$ cat src/rtl/port_io_pkg.sv
// port_io_pkg: default addresses and status-word bit positions for port_io_controller
package port_io_pkg;
    localparam logic [31:0] OUT_ADDR_DEF    = 32'h1001_0024;
    localparam logic [31:0] IN_ADDR_DEF     = 32'h1001_0028;
    localparam logic [31:0] STATUS_ADDR_DEF = 32'h1001_002C;
    localparam int ST_EMPTY     = 0;
    localparam int ST_FULL      = 1;
    localparam int ST_CHG       = 2;
    localparam int ST_OVF       = 3;
    localparam int ST_COUNT_LSB = 4;
endpackage

$ cat src/rtl/port_io_if.sv
// port_io_if: processor data-bus access plus the PortIn/PortOut stream of the I/O block
interface port_io_if;
    logic [31:0] Address;
    logic [31:0] WriteData;
    logic        MemWrite;
    logic        MemRead;
    logic [31:0] ReadData;
    logic        Hit;
    logic [7:0]  PortIn;
    logic [31:0] PortOut;
    logic        PortOutValid;
    logic        PortOutReady;
    modport master (
        output Address, WriteData, MemWrite, MemRead, PortIn, PortOutReady,
        input  ReadData, Hit, PortOut, PortOutValid
    );
    modport slave (
        input  Address, WriteData, MemWrite, MemRead, PortIn, PortOutReady,
        output ReadData, Hit, PortOut, PortOutValid
    );
endinterface

$ cat src/rtl/port_io_fifo.sv
// port_io_fifo: power-of-two FIFO; a push into a full FIFO is taken only alongside a pop
module port_io_fifo #(
    parameter int WIDTH = 32,
    parameter int DEPTH = 4,
    localparam int PW = $clog2(DEPTH)
) (
    input  logic             clk,
    input  logic             reset,
    input  logic             push,
    input  logic             pop,
    input  logic [WIDTH-1:0] din,
    output logic [WIDTH-1:0] dout,
    output logic             full,
    output logic             empty,
    output logic [PW:0]      count
);
    logic [WIDTH-1:0] mem_q [DEPTH];
    logic [WIDTH-1:0] mem_d [DEPTH];
    logic [PW-1:0]    rd_ptr_q, rd_ptr_d, wr_ptr_q, wr_ptr_d;
    logic [PW:0]      count_q, count_d;
    logic             do_push, do_pop;
    assign empty   = count_q == '0;
    assign full    = count_q == (PW+1)'(DEPTH);
    assign count   = count_q;
    assign do_pop  = pop && !empty;
    assign do_push = push && (!full || do_pop);
    assign dout    = empty ? '0 : mem_q[rd_ptr_q];
    always_comb begin
        mem_d = mem_q;
        if (do_push) mem_d[wr_ptr_q] = din;
        rd_ptr_d = rd_ptr_q + PW'(do_pop);
        wr_ptr_d = wr_ptr_q + PW'(do_push);
        count_d  = count_q + (PW+1)'(do_push) - (PW+1)'(do_pop);
    end
    // Storage needs no reset: dout is forced to zero while the FIFO is empty.
    always_ff @(posedge clk) begin
        mem_q <= mem_d;
        if (reset) begin
            rd_ptr_q <= '0;
            wr_ptr_q <= '0;
            count_q  <= '0;
        end else begin
            rd_ptr_q <= rd_ptr_d;
            wr_ptr_q <= wr_ptr_d;
            count_q  <= count_d;
        end
    end
endmodule

$ cat src/rtl/port_io_controller.sv
// port_io_controller: memory-mapped PortOut FIFO / PortIn sampler; PORT_IO_SYNC_EN adds a two-flop input synchronizer
module port_io_controller
    import port_io_pkg::*;
#(
    parameter logic [31:0] OUT_ADDR    = OUT_ADDR_DEF,
    parameter logic [31:0] IN_ADDR     = IN_ADDR_DEF,
    parameter logic [31:0] STATUS_ADDR = STATUS_ADDR_DEF,
    parameter int          FIFO_DEPTH  = 4
) (
    input  logic      clk,
    input  logic      reset,
    port_io_if.slave  bus
);
    localparam int CW = $clog2(FIFO_DEPTH) + 1;
    logic          hit_out, hit_in, hit_st;
    logic          push, pop, full, empty;
    logic [CW-1:0] count;
    logic [7:0]    in_q, in_d;
    logic          chg_q, chg_d, ovf_q, ovf_d;
    logic [31:0]   status;
    assign hit_out = bus.Address == OUT_ADDR;
    assign hit_in  = bus.Address == IN_ADDR;
    assign hit_st  = bus.Address == STATUS_ADDR;
    assign push    = bus.MemWrite && hit_out;
    assign pop     = !empty && bus.PortOutReady;
    port_io_fifo #(.WIDTH(32), .DEPTH(FIFO_DEPTH)) u_fifo (
        .clk   (clk),
        .reset (reset),
        .push  (push),
        .pop   (pop),
        .din   (bus.WriteData),
        .dout  (bus.PortOut),
        .full  (full),
        .empty (empty),
        .count (count)
    );
    assign bus.PortOutValid = !empty;
`ifdef PORT_IO_SYNC_EN
    logic [7:0] meta_q, meta_d;
    assign meta_d = bus.PortIn;
    always_ff @(posedge clk) meta_q <= reset ? 8'h00 : meta_d;
    assign in_d = meta_q;
`else
    assign in_d = bus.PortIn;
`endif
    // Sets dominate the read-side clears when both land on the same edge.
    always_comb begin
        chg_d  = (in_d != in_q) || (chg_q && !(bus.MemRead && hit_in));
        ovf_d  = (push && full && !pop) || (ovf_q && !(bus.MemRead && hit_st));
        status = '0;
        status[ST_EMPTY] = empty;
        status[ST_FULL]  = full;
        status[ST_CHG]   = chg_q;
        status[ST_OVF]   = ovf_q;
        status[ST_COUNT_LSB +: CW] = count;
    end
    always_ff @(posedge clk) begin
        if (reset) begin
            in_q  <= '0;
            chg_q <= 1'b0;
            ovf_q <= 1'b0;
        end else begin
            in_q  <= in_d;
            chg_q <= chg_d;
            ovf_q <= ovf_d;
        end
    end
    assign bus.Hit      = hit_out || hit_in || hit_st;
    assign bus.ReadData = hit_in ? {24'b0, in_q} : hit_st ? status : 32'b0;
endmodule

$ cat src/flat_wrapper.sv
// flat-port wrapper written by rule: the top's interface ports become plain ports
module port_io_controller_flat import port_io_pkg::*;
#(
    parameter logic [31:0] OUT_ADDR    = OUT_ADDR_DEF,
    parameter logic [31:0] IN_ADDR     = IN_ADDR_DEF,
    parameter logic [31:0] STATUS_ADDR = STATUS_ADDR_DEF,
    parameter int          FIFO_DEPTH  = 4
)
  (clk, reset, bus_Address, bus_WriteData, bus_MemWrite, bus_MemRead, bus_PortIn, bus_PortOutReady, bus_ReadData, bus_Hit, bus_PortOut, bus_PortOutValid);
  port_io_if bus_i ();
  input  logic clk;
  input  logic reset;
  input wire logic [$bits(bus_i.Address)-1:0] bus_Address;
  input wire logic [$bits(bus_i.WriteData)-1:0] bus_WriteData;
  input wire logic [$bits(bus_i.MemWrite)-1:0] bus_MemWrite;
  input wire logic [$bits(bus_i.MemRead)-1:0] bus_MemRead;
  input wire logic [$bits(bus_i.PortIn)-1:0] bus_PortIn;
  input wire logic [$bits(bus_i.PortOutReady)-1:0] bus_PortOutReady;
  output wire logic [$bits(bus_i.ReadData)-1:0] bus_ReadData;
  output wire logic [$bits(bus_i.Hit)-1:0] bus_Hit;
  output wire logic [$bits(bus_i.PortOut)-1:0] bus_PortOut;
  output wire logic [$bits(bus_i.PortOutValid)-1:0] bus_PortOutValid;
  assign bus_i.Address = bus_Address;
  assign bus_i.WriteData = bus_WriteData;
  assign bus_i.MemWrite = bus_MemWrite;
  assign bus_i.MemRead = bus_MemRead;
  assign bus_i.PortIn = bus_PortIn;
  assign bus_i.PortOutReady = bus_PortOutReady;
  assign bus_ReadData = bus_i.ReadData;
  assign bus_Hit = bus_i.Hit;
  assign bus_PortOut = bus_i.PortOut;
  assign bus_PortOutValid = bus_i.PortOutValid;
  port_io_controller #(.OUT_ADDR(OUT_ADDR), .IN_ADDR(IN_ADDR), .STATUS_ADDR(STATUS_ADDR), .FIFO_DEPTH(FIFO_DEPTH)) u_core (.clk(clk), .reset(reset), .bus(bus_i));
endmodule
$ cat config.mk
export PLATFORM = ihp-sg13g2
export DESIGN_NAME = port_io_controller_flat
export DESIGN_NICKNAME = d
export VERILOG_FILES = /design/src/rtl/port_io_pkg.sv /design/src/rtl/port_io_if.sv /design/src/rtl/port_io_fifo.sv /design/src/rtl/port_io_controller.sv /design/src/flat_wrapper.sv
export SDC_FILE = /design/constraint.sdc
export NUM_CORES = 1
export LEC_CHECK = 0
export BUFFER_PORTS_ARGS = -buffer_cell sg13g2_buf_4
export CORE_AREA = 18 18 139 262
export DETAILED_ROUTE_END_ITERATION = 8
export DIE_AREA = 0 0 157 280
export PLACE_DENSITY = 0.7
export SYNTH_ARGS = -nofsm -noshare
export SYNTH_HDL_FRONTEND = slang
export SYNTH_HIERARCHICAL = 1
export SYNTH_SLANG_ARGS = --single-unit
$ cat constraint.sdc
create_clock -name clk -period 5.2 [get_ports clk]
set_input_delay 0 -clock clk [delete_from_list [all_inputs] [get_ports clk]]
set_output_delay 0 -clock clk [all_outputs]
set_load 0.01 [all_outputs]
==> results of run 1 <==
==> critical path: cells and delay by family <==
family                 cells  cell delay (ns)
and+or+nand+nor            5             1.31
buffers and inverters      4             0.71
muxes                      1             0.21
AOI/OAI and AO/OA          1             0.17
==> path summary, 6_finish.rpt <==
path,slack (ns),start,endpoint,depth (start not counted)
max,3.06,bus_Address[17],u_core/u_fifo/mem_q[104],11
min reg2reg,0.32,u_core/chg_q,u_core/chg_q,2
min,0.06,bus_Address[18],u_core/chg_q,6
max reg2reg,3.40,u_core/u_fifo/count[0],u_core/u_fifo/mem_q[104],8
==> state kept, by name (all words and copies together) (netlist names) <==
name	count
u_core/u_fifo/mem_q	128
u_core/in_q	8
u_core/u_fifo/count	3
u_core/u_fifo/rd_ptr_q	2
u_core/u_fifo/wr_ptr_q	2
u_core/chg_q	1
u_core/ovf_q	1
==> Yosys cell counts, types with 3 or more instances <==
cell	n
mux4_1	32
dfrbpq_1	145
mux2_2	4
nor2_1	11
xnor2_1	11
inv_1	14
a21oi_1	7
mux2_1	124
buf_8	14
and2_1	3
buf_2	8
nor3_1	4
o21ai_1	9
nor2b_1	47
nand4_1	5
nand2_1	12
buf_1	34
nor4_2	6
==> layer usage <==
metal	global-route usage [%]	wire length, microns	vias to the layer above
Metal1	-	-	2518
Metal5	0	0	-
Metal4	0	87	0
Metal3	11.99	10710	20
Metal2	17.59	12330	2018
==> through the flow <==
step	hold WS [ns]	utilization, %	std cells	worst slack [ns]	cell area (sq um)
6_report	0.06435	60.61	889	3.060	17670
5_1_grt	0.05163	60.61	889	2.833	17670
4_1_cts	0.04699	60.61	889	3.045	17670
3_5_place_dp	0.1588	52.76	782	2.655	15380
3_3_place_gp	0.1556	52.76	782	2.693	15380
2_1_floorplan	0.09013	-	683	3.536	14090
==> power groups by stage <==
stage / combinational [mW] / clock [mW] / sequential [mW]
finish: 0.0871 / 1.32 / 1.52
CTS: 0.0849 / 1.33 / 1.52
floorplan: 0.0256 / 0 / 1.53
detailed placement: 0.0649 / 0 / 1.53
global route: 0.0960 / 1.38 / 1.51
global placement: 0.0643 / 0 / 1.53
==> cells by family after synthesis <==
kind of cell           after synthesis  share of synthesized area [%]
AND/OR/NAND/NOR                    104                          8.068
XOR/XNOR                            13                          1.464
buffers and inverters               73                          6.181
multiplexers                       160                          27.54
flip-flops                         145                          55.13
AO/OA/AOI/OAI                       19                          1.450
other                                3                         0.1690
==> what timing repair did <==
action                                 CTS  global route
endpoints found under the hold margin  145             0
gates resized for setup                  0             0
hold buffers                            43             0
setup buffers                            0             0
==> layout make-up <==
type                       count  area, sq um
tie                          169         1227
sequential                   145         7103
clock buffer                  49         1504
timing repair buffer         200         2698
multi-input combinational    296         4964
fill                        1388        11480
clock inverter                15        81.65
inverter                      15        87.09
==> impl_metrics.ini, run 1 <==
[status]
status = finished with violations
failed_checks = max-fanout violations

[placement]
gp_congestion = 0.4916
hpwl_dp_microns = 17550
placement.io_buffers = 118

[pwr]
static-leakage-power_nw = 860.4
seqPwrFrac_pct = 51.9
power.ir.vdd_worst_mv = 2.244
p_sw_mw = 0.4378
power.clock.fraction_pct = 45.1
switching_share_pct = 14.99
combPwrFrac_pct = 3.0
internal_power_mw = 2.483
power_per_cell_area_nw_per_um2 = 165.4
total_chip_power_mw = 2.922

[floorplanning]
initial_core_util_pct = 44.21
die-width_microns = 157
floorplan.core_area_sq_um = 29150
fp.dieArea_sq_um = 43960
io_pins = 143
die_boundary_height_microns = 280
num_tap_cells = 0
core.rowCount = 64

[global_route]
largest_net_degree_at_the_start_of_global_routing = 17
first_global_vias = 5199
grt.total_usage_pct = 7.266
number_of_antenna_violations_at_the_first_check_in_global_routing = 0
grt_first_pass_wirelength_microns = 36010
grt_remaining_overflow = 0

[critical_path]
critical_path.most_common_cell = buf_1
arrival_time_at_the_worst_endpoint_ns = 2.39
largest_stage_delay_on_the_critical_path_ns = 0.45
slowest_stage = nor3_1
critical_path_cell_by_cell = buf_4 -> nor4_2 -> nand4_1 -> or3_2 -> nor3_1 -> inv_4 -> a21o_2 -> nor3_2 -> buf_1 -> buf_1 -> mux2_1
cp.required_ns = 5.45
cp-start-kind = primary input
critical_path.endpoint_type = flop
critical_path_peak_fanout = 8
criticalPathCategory = primary input to flop

[final_layout]
drive_gt1_share_pct = 20.92
antennaDiodeCount = 0
layout.cells.most_common_list = 145 x dfrbpq_1, 145 x tiehi, 124 x mux2_1
flow.area_growth_from_synthesis_pct = 37.09
fin_nets = 953

[logic_synthesis]
yosys.area.top_type_share_pct = 55.13
synth_top_area_cell = dfrbpq_1
synth_seq_area_share_pct = 55.13
synth_flop_cell = dfrbpq_1
synth.top_cells.by_area = dfrbpq_1 55%, mux2_1 17%, mux4_1 9.5%, nor2b_1 3.3%, buf_8 2.6%
synthCells = 517
synth_unique_cells = 37
total_of_warnings_raised_by_yosys = 5
synthesized_area_sq_um = 12890
synth.avg_cell_area_sq_um = 24.92
postSynthRegisterBits = 145

[run]
drv.max_cap_violation_count = 0

[clock_network]
max-clock-path-buffers = 3
cts_root_buf = buf_8
cts.htree.levels = 5
tritoncts_num_sinks = 145
clkLatencyLatePin_ns = 0.37
path_clk_slew_ns = 0.03
tritoncts.num_buffers = 49
cts_tree = built

[timing]
drv_fanout = 1
unrepaired_setup_endpoints_after_global_routing = no
maxSlewHeadroom_pct = 78.10
worst_slew_pin_slew_ns = 0.5490
slew_violations = 0
final_period_minus_worst_setup_slack_ns = 2.140
finalSetupTns_ns = 0
fmax_ghz = 0.4673
largest_clock_skew_in_the_final_design_ns = 0.008014
timing.final.setup_violations = 0
finalCritPeriodShare_pct = 41.15
hold_viol_final = 0

[route]
num_vias = 4556
postRouteAntennaNets = 0
viasPerCell = 5.125
first_iter_violations = 109
routed_wirelength_microns = 23130
wire_per_inst_microns = 26.01
drt_pre_antenna_iters = 4
drt_drc_violations_left = 0

[worst_hold_path]
worstHoldPathType = primary input to flop
(Power assumes the default switching activity.)
==> run 2: changes to the inputs <==
Clock period 5.2 ns to 2.1 ns, I/O delays scaled along.
==> impl_metrics.ini, run 2 (synthesis gave the netlist of run 1 again) <==
[status]
status = finished with violations
failed_checks = max-fanout violations

[route]
drt_pre_antenna_iters = 4
viasPerCell = 5.079
first_iter_violations = 228
postRouteAntennaNets = 0
num_vias = 4541
drt_drc_violations_left = 0
wire_per_inst_microns = 25.87
routed_wirelength_microns = 23130
metal4_length_microns = 96
metal2_length_microns = 12560
wl_metal3_microns = 10450

[placement]
placement.io_buffers = 118
gp_congestion = 0.4947
post-place-ws_ns = 0.1013
post_dp_cell_area_sq_um = 15530
dp.cells = 787
hpwl_dp_microns = 17450

[final_layout]
final_area_sq_um = 17820
largest_reg_flops = 128
final_std_cells_w_o_fill = 894
register_area_sq_um = 7103
final.fill_count = 1394
regMostFlops = u_core/u_fifo/mem_q
flow.area_growth_from_synthesis_pct = 38.26
antennaDiodeCount = 0
layout.cells.most_common_list = 145 x dfrbpq_1, 145 x tiehi, 124 x mux2_1
drive_gt1_share_pct = 22.71
fin_nets = 958
multi_input_comb_area_sq_um = 4964

[critical_path]
slowest_stage = buf_1
cp.required_ns = 2.10
critical_path.endpoint_type = primary output
rr_endpoint = u_core/u_fifo/mem_q[49]
reg2reg_depth = 8
critical_path_peak_fanout = 8
largest_stage_delay_on_the_critical_path_ns = 0.24
criticalPathCategory = flop to primary output
arrival_time_at_the_worst_endpoint_ns = 1.66
rr_startpoint = u_core/u_fifo/count[0]
cp-start-kind = flop
r2r_slack_ns = 0.64
critical_path_cell_by_cell = nor3_1 -> buf_1 -> buf_1 -> buf_1 -> nor2b_1 -> buf_4
critical_path.most_common_cell = buf_1

[timing]
worst_slew_pin_slew_ns = 0.4027
timing.final.setup_violations = 0
slew_violations = 0
timing.final.ws_setup_ns = 0.4370
unrepaired_setup_endpoints_after_global_routing = no
drv_fanout = 1
finalCritPeriodShare_pct = 79.19
maxSlewHeadroom_pct = 83.94
fmax_ghz = 0.6013
finalSetupTns_ns = 0
hold_viol_final = 0
largest_clock_skew_in_the_final_design_ns = 0.003473
hold-worst-slack_ns = 0.03620
final_period_minus_worst_setup_slack_ns = 1.663

[run]
drv.max_cap_violation_count = 0

[worst_hold_path]
min_to = u_core/ovf_q
min_from = bus_Address[3]
worstHoldPathType = primary input to flop
hold_crit_depth = 5

[floorplanning]
die-width_microns = 157
io_pins = 143
initial_core_util_pct = 44.21
core.rowCount = 64
num_tap_cells = 0
die_boundary_height_microns = 280
fp.dieArea_sq_um = 43960
floorplan.core_area_sq_um = 29150

[clock_network]
post_cts_hold_buffer_count = 43
clkLatencyLatePin_ns = 0.36
cts.htree.levels = 5
cts_root_buf = buf_8
postCtsSetupBuffers = 0
path_clk_slew_ns = 0.03
cts_tree = built
cts_resized = 0
tritoncts.num_buffers = 49
tritoncts_num_sinks = 145
max-clock-path-buffers = 3

[global_route]
grt_first_pass_wirelength_microns = 36260
grt.total_usage_pct = 7.300
gr_metal3_demand_resource_pct = 11.94
globalRoute.busiestLayer = Metal2
grt_remaining_overflow = 0
first_global_vias = 5312
largest_net_degree_at_the_start_of_global_routing = 17
globalRoutemetal2Util_pct = 17.80
number_of_antenna_violations_at_the_first_check_in_global_routing = 0
use_metal4_pct = 0

[pwr]
static-leakage-power_nw = 857.8
power_per_cell_area_nw_per_um2 = 406.3
power.ir.vdd_worst_mv = 11.55
==> run 2: cell types whose count changed in the layout (fill, tap and decap cells not counted) <==
cell	delta
buf_2	+10
buf_8	+5
buf_4	+2
buf_1	-12
==> run 2: worst max-delay path by stage <==
stage | from | endpoint | slack (ns) | cells after the start
2_1_floorplan | u_core/u_fifo/count[2] | u_core/u_fifo/mem_q[100] | 0.44 | 11
3_3_place_gp | bus_Address[19] | u_core/u_fifo/mem_q[52] | 0.16 | 12
3_5_place_dp | bus_Address[19] | u_core/u_fifo/mem_q[69] | 0.10 | 11
4_1_cts | u_core/u_fifo/count[0] | bus_PortOut[26] | 0.41 | 6
5_1_grt | u_core/u_fifo/count[0] | bus_PortOut[26] | 0.23 | 6
6_report | u_core/u_fifo/count[0] | bus_PortOut[26] | 0.44 | 6
==> run 2: layout make-up <==
class / instances / share of cell area (%)
inverters: 15 / 0.4888
multi-input cells: 296 / 27.86
repair buffers: 205 / 15.99
tie cells: 169 / 6.885
flip-flops and latches: 145 / 39.87
clock inverters: 15 / 0.4583
clock buffers: 49 / 8.443
==> run 2: metal layers <==
layer | vias up | part of all wire, %
Metal4 | 4 | 0.42
Metal1 | 2531 | -
Metal5 | - | 0.069
Metal2 | 1981 | 54
Metal3 | 25 | 45
==> run 2: report_power, final <==
part | internal, mW | switching (mW) | total (mW)
registers | 3.75 | 0.00339 | 3.75
logic | 0.123 | 0.0938 | 0.216
clock network | 2.28 | 0.991 | 3.27
==> run 2: through the flow <==
stage	util (%)	power [mW]
6_report	61.12	7.238
5_1_grt	61.12	7.424
4_1_cts	61.12	7.259
3_5_place_dp	53.27	3.942
3_3_place_gp	53.27	3.939
2_1_floorplan	-	3.845
==> run 2: critical path: cells and delay by family (launching register included) <==
family,cells,cell delay [ns]
and+or+nand+nor,2,0.32
DFF,1,0.20
buffers and inverters,4,0.78
==> run 3: changes to the inputs <==
Clock period 2.1 ns to 1.7 ns, I/O delays scaled along.
==> impl_metrics.ini, run 3 (synthesis gave the netlist of run 1 again) <==
[timing]
slew_violations = 0
drv_fanout = 1
final_period_minus_worst_setup_slack_ns = 1.550
finalCritPeriodShare_pct = 91.17
unrepaired_setup_endpoints_after_global_routing = no
largest_clock_skew_in_the_final_design_ns = 0.007614
hold_viol_final = 0
timing.final.setup_violations = 0
hold-worst-slack_ns = 0.05075
maxSlewHeadroom_pct = 85.02
timing.final.ws_setup_ns = 0.1501
finalSetupTns_ns = 0
worst_slew_pin_slew_ns = 0.3756
fmax_ghz = 0.6452

[placement]
post-place-ws_ns = 0.02511
post_dp_cell_area_sq_um = 15810
gp_congestion = 0.4889
dp.cells = 796
hpwl_dp_microns = 17520
placement.io_buffers = 118

[clock_network]
tritoncts_num_sinks = 145
path_clk_slew_ns = 0.03
postCtsSetupBuffers = 0
clkLatencyLatePin_ns = 0.36
cts.htree.levels = 5
cts_tree = built
max-clock-path-buffers = 3
cts_root_buf = buf_8
tritoncts.num_buffers = 49

[global_route]
grt_first_pass_wirelength_microns = 35910
grt.total_usage_pct = 7.237
number_of_antenna_violations_at_the_first_check_in_global_routing = 0
first_global_vias = 5259
largest_net_degree_at_the_start_of_global_routing = 17
grt_remaining_overflow = 0

[route]
wire_per_inst_microns = 25.40
routed_wirelength_microns = 22910
drt_drc_violations_left = 0
metal4_length_microns = 290
first_iter_violations = 108
drt_pre_antenna_iters = 4
wl_metal3_microns = 10510
num_vias = 4595
postRouteAntennaNets = 0
viasPerCell = 5.094
metal2_length_microns = 12100

[status]
failed_checks = max-fanout violations
status = finished with violations

[floorplanning]
die_boundary_height_microns = 280
io_pins = 143
initial_core_util_pct = 44.21
floorplan.core_area_sq_um = 29150
fp.dieArea_sq_um = 43960
core.rowCount = 64
num_tap_cells = 0
die-width_microns = 157

[worst_hold_path]
worstHoldPathType = primary input to flop

[final_layout]
regMostFlops = u_core/u_fifo/mem_q
antennaDiodeCount = 0
drive_gt1_share_pct = 24.28
largest_reg_flops = 128
layout.cells.most_common_list = 145 x dfrbpq_1, 145 x tiehi, 124 x mux2_1
fin_nets = 966
final_area_sq_um = 18090
flow.area_growth_from_synthesis_pct = 40.40
final_std_cells_w_o_fill = 902
core_util_final_pct = 62.07

[critical_path]
critical_path_peak_fanout = 8
cp.required_ns = 1.70
cp-start-kind = flop
arrival_time_at_the_worst_endpoint_ns = 1.55
criticalPathCategory = flop to primary output
critical_path.endpoint_type = primary output

[pwr]
total_chip_power_mw = 8.907
power_per_cell_area_nw_per_um2 = 492.4
static-leakage-power_nw = 848.3
power.ir.vdd_worst_mv = 20.68

[run]
drv.max_cap_violation_count = 0
==> run 3: changes by cell type in the layout (fill, tap and decap cells not counted), sizes merged <==
cell and delta:
buf +9, dlygate4sd3 -1
==> run 3: worst max-delay path, stage by stage (launching register included) <==
cell and delay (ns):
dfrbpq_1 0.29, buf_2 0.21, buf_4 0.21, mux4_1 0.18, nor2b_1 0.15, buf_4 0.14
==> run 3: cell type report <==
cell class / count / area, sq um
clock buffers: 49 / 1504
repair buffers: 213 / 3124
tie cells: 169 / 1227
clock inverters: 15 / 81.65
flip-flops and latches: 145 / 7103
inverters: 15 / 87.09
fillers: 1362 / 11060
multi-input cells: 296 / 4964
==> run 3: routing by layer <==
metal | vias to the layer above | GRT usage, % | share of wire, %
Metal2 | 2010 | 17.43 | 53
Metal4 | 2 | 0 | 1.3
Metal1 | 2546 | - | -
Metal3 | 37 | 12.02 | 46
Metal5 | - | 0 | 0.031
==> run 3: path summary, 6_finish.rpt <==
kind / endpoint / start / slack, ns / depth (start not counted)
setup / recovery: bus_PortOut[21] / u_core/u_fifo/rd_ptr_q[0] / 0.15 / 5
hold / removal: u_core/ovf_q / bus_Address[3] / 0.05 / 5
setup reg to reg: u_core/u_fifo/mem_q[98] / u_core/u_fifo/count[0] / 0.36 / 8
hold reg to reg: u_core/u_fifo/mem_q[29] / u_core/u_fifo/mem_q[29] / 0.31 / 1
==> run 3: power by group <==
part	internal (mW)	total [mW]	switching, mW
sequential	4.63	4.64	0.00434
clock	2.81	4.01	1.19
combinational	0.150	0.265	0.115
total	7.59	8.91	1.31
==> run 3: repair_timing <==
action / CTS / global route
endpoints found under the setup margin: 12 / 12
pin swaps: 0 / 0
hold buffers: 42 / 0
gates resized for setup: 3 / 2
hold endpoints to repair: 145 / 0
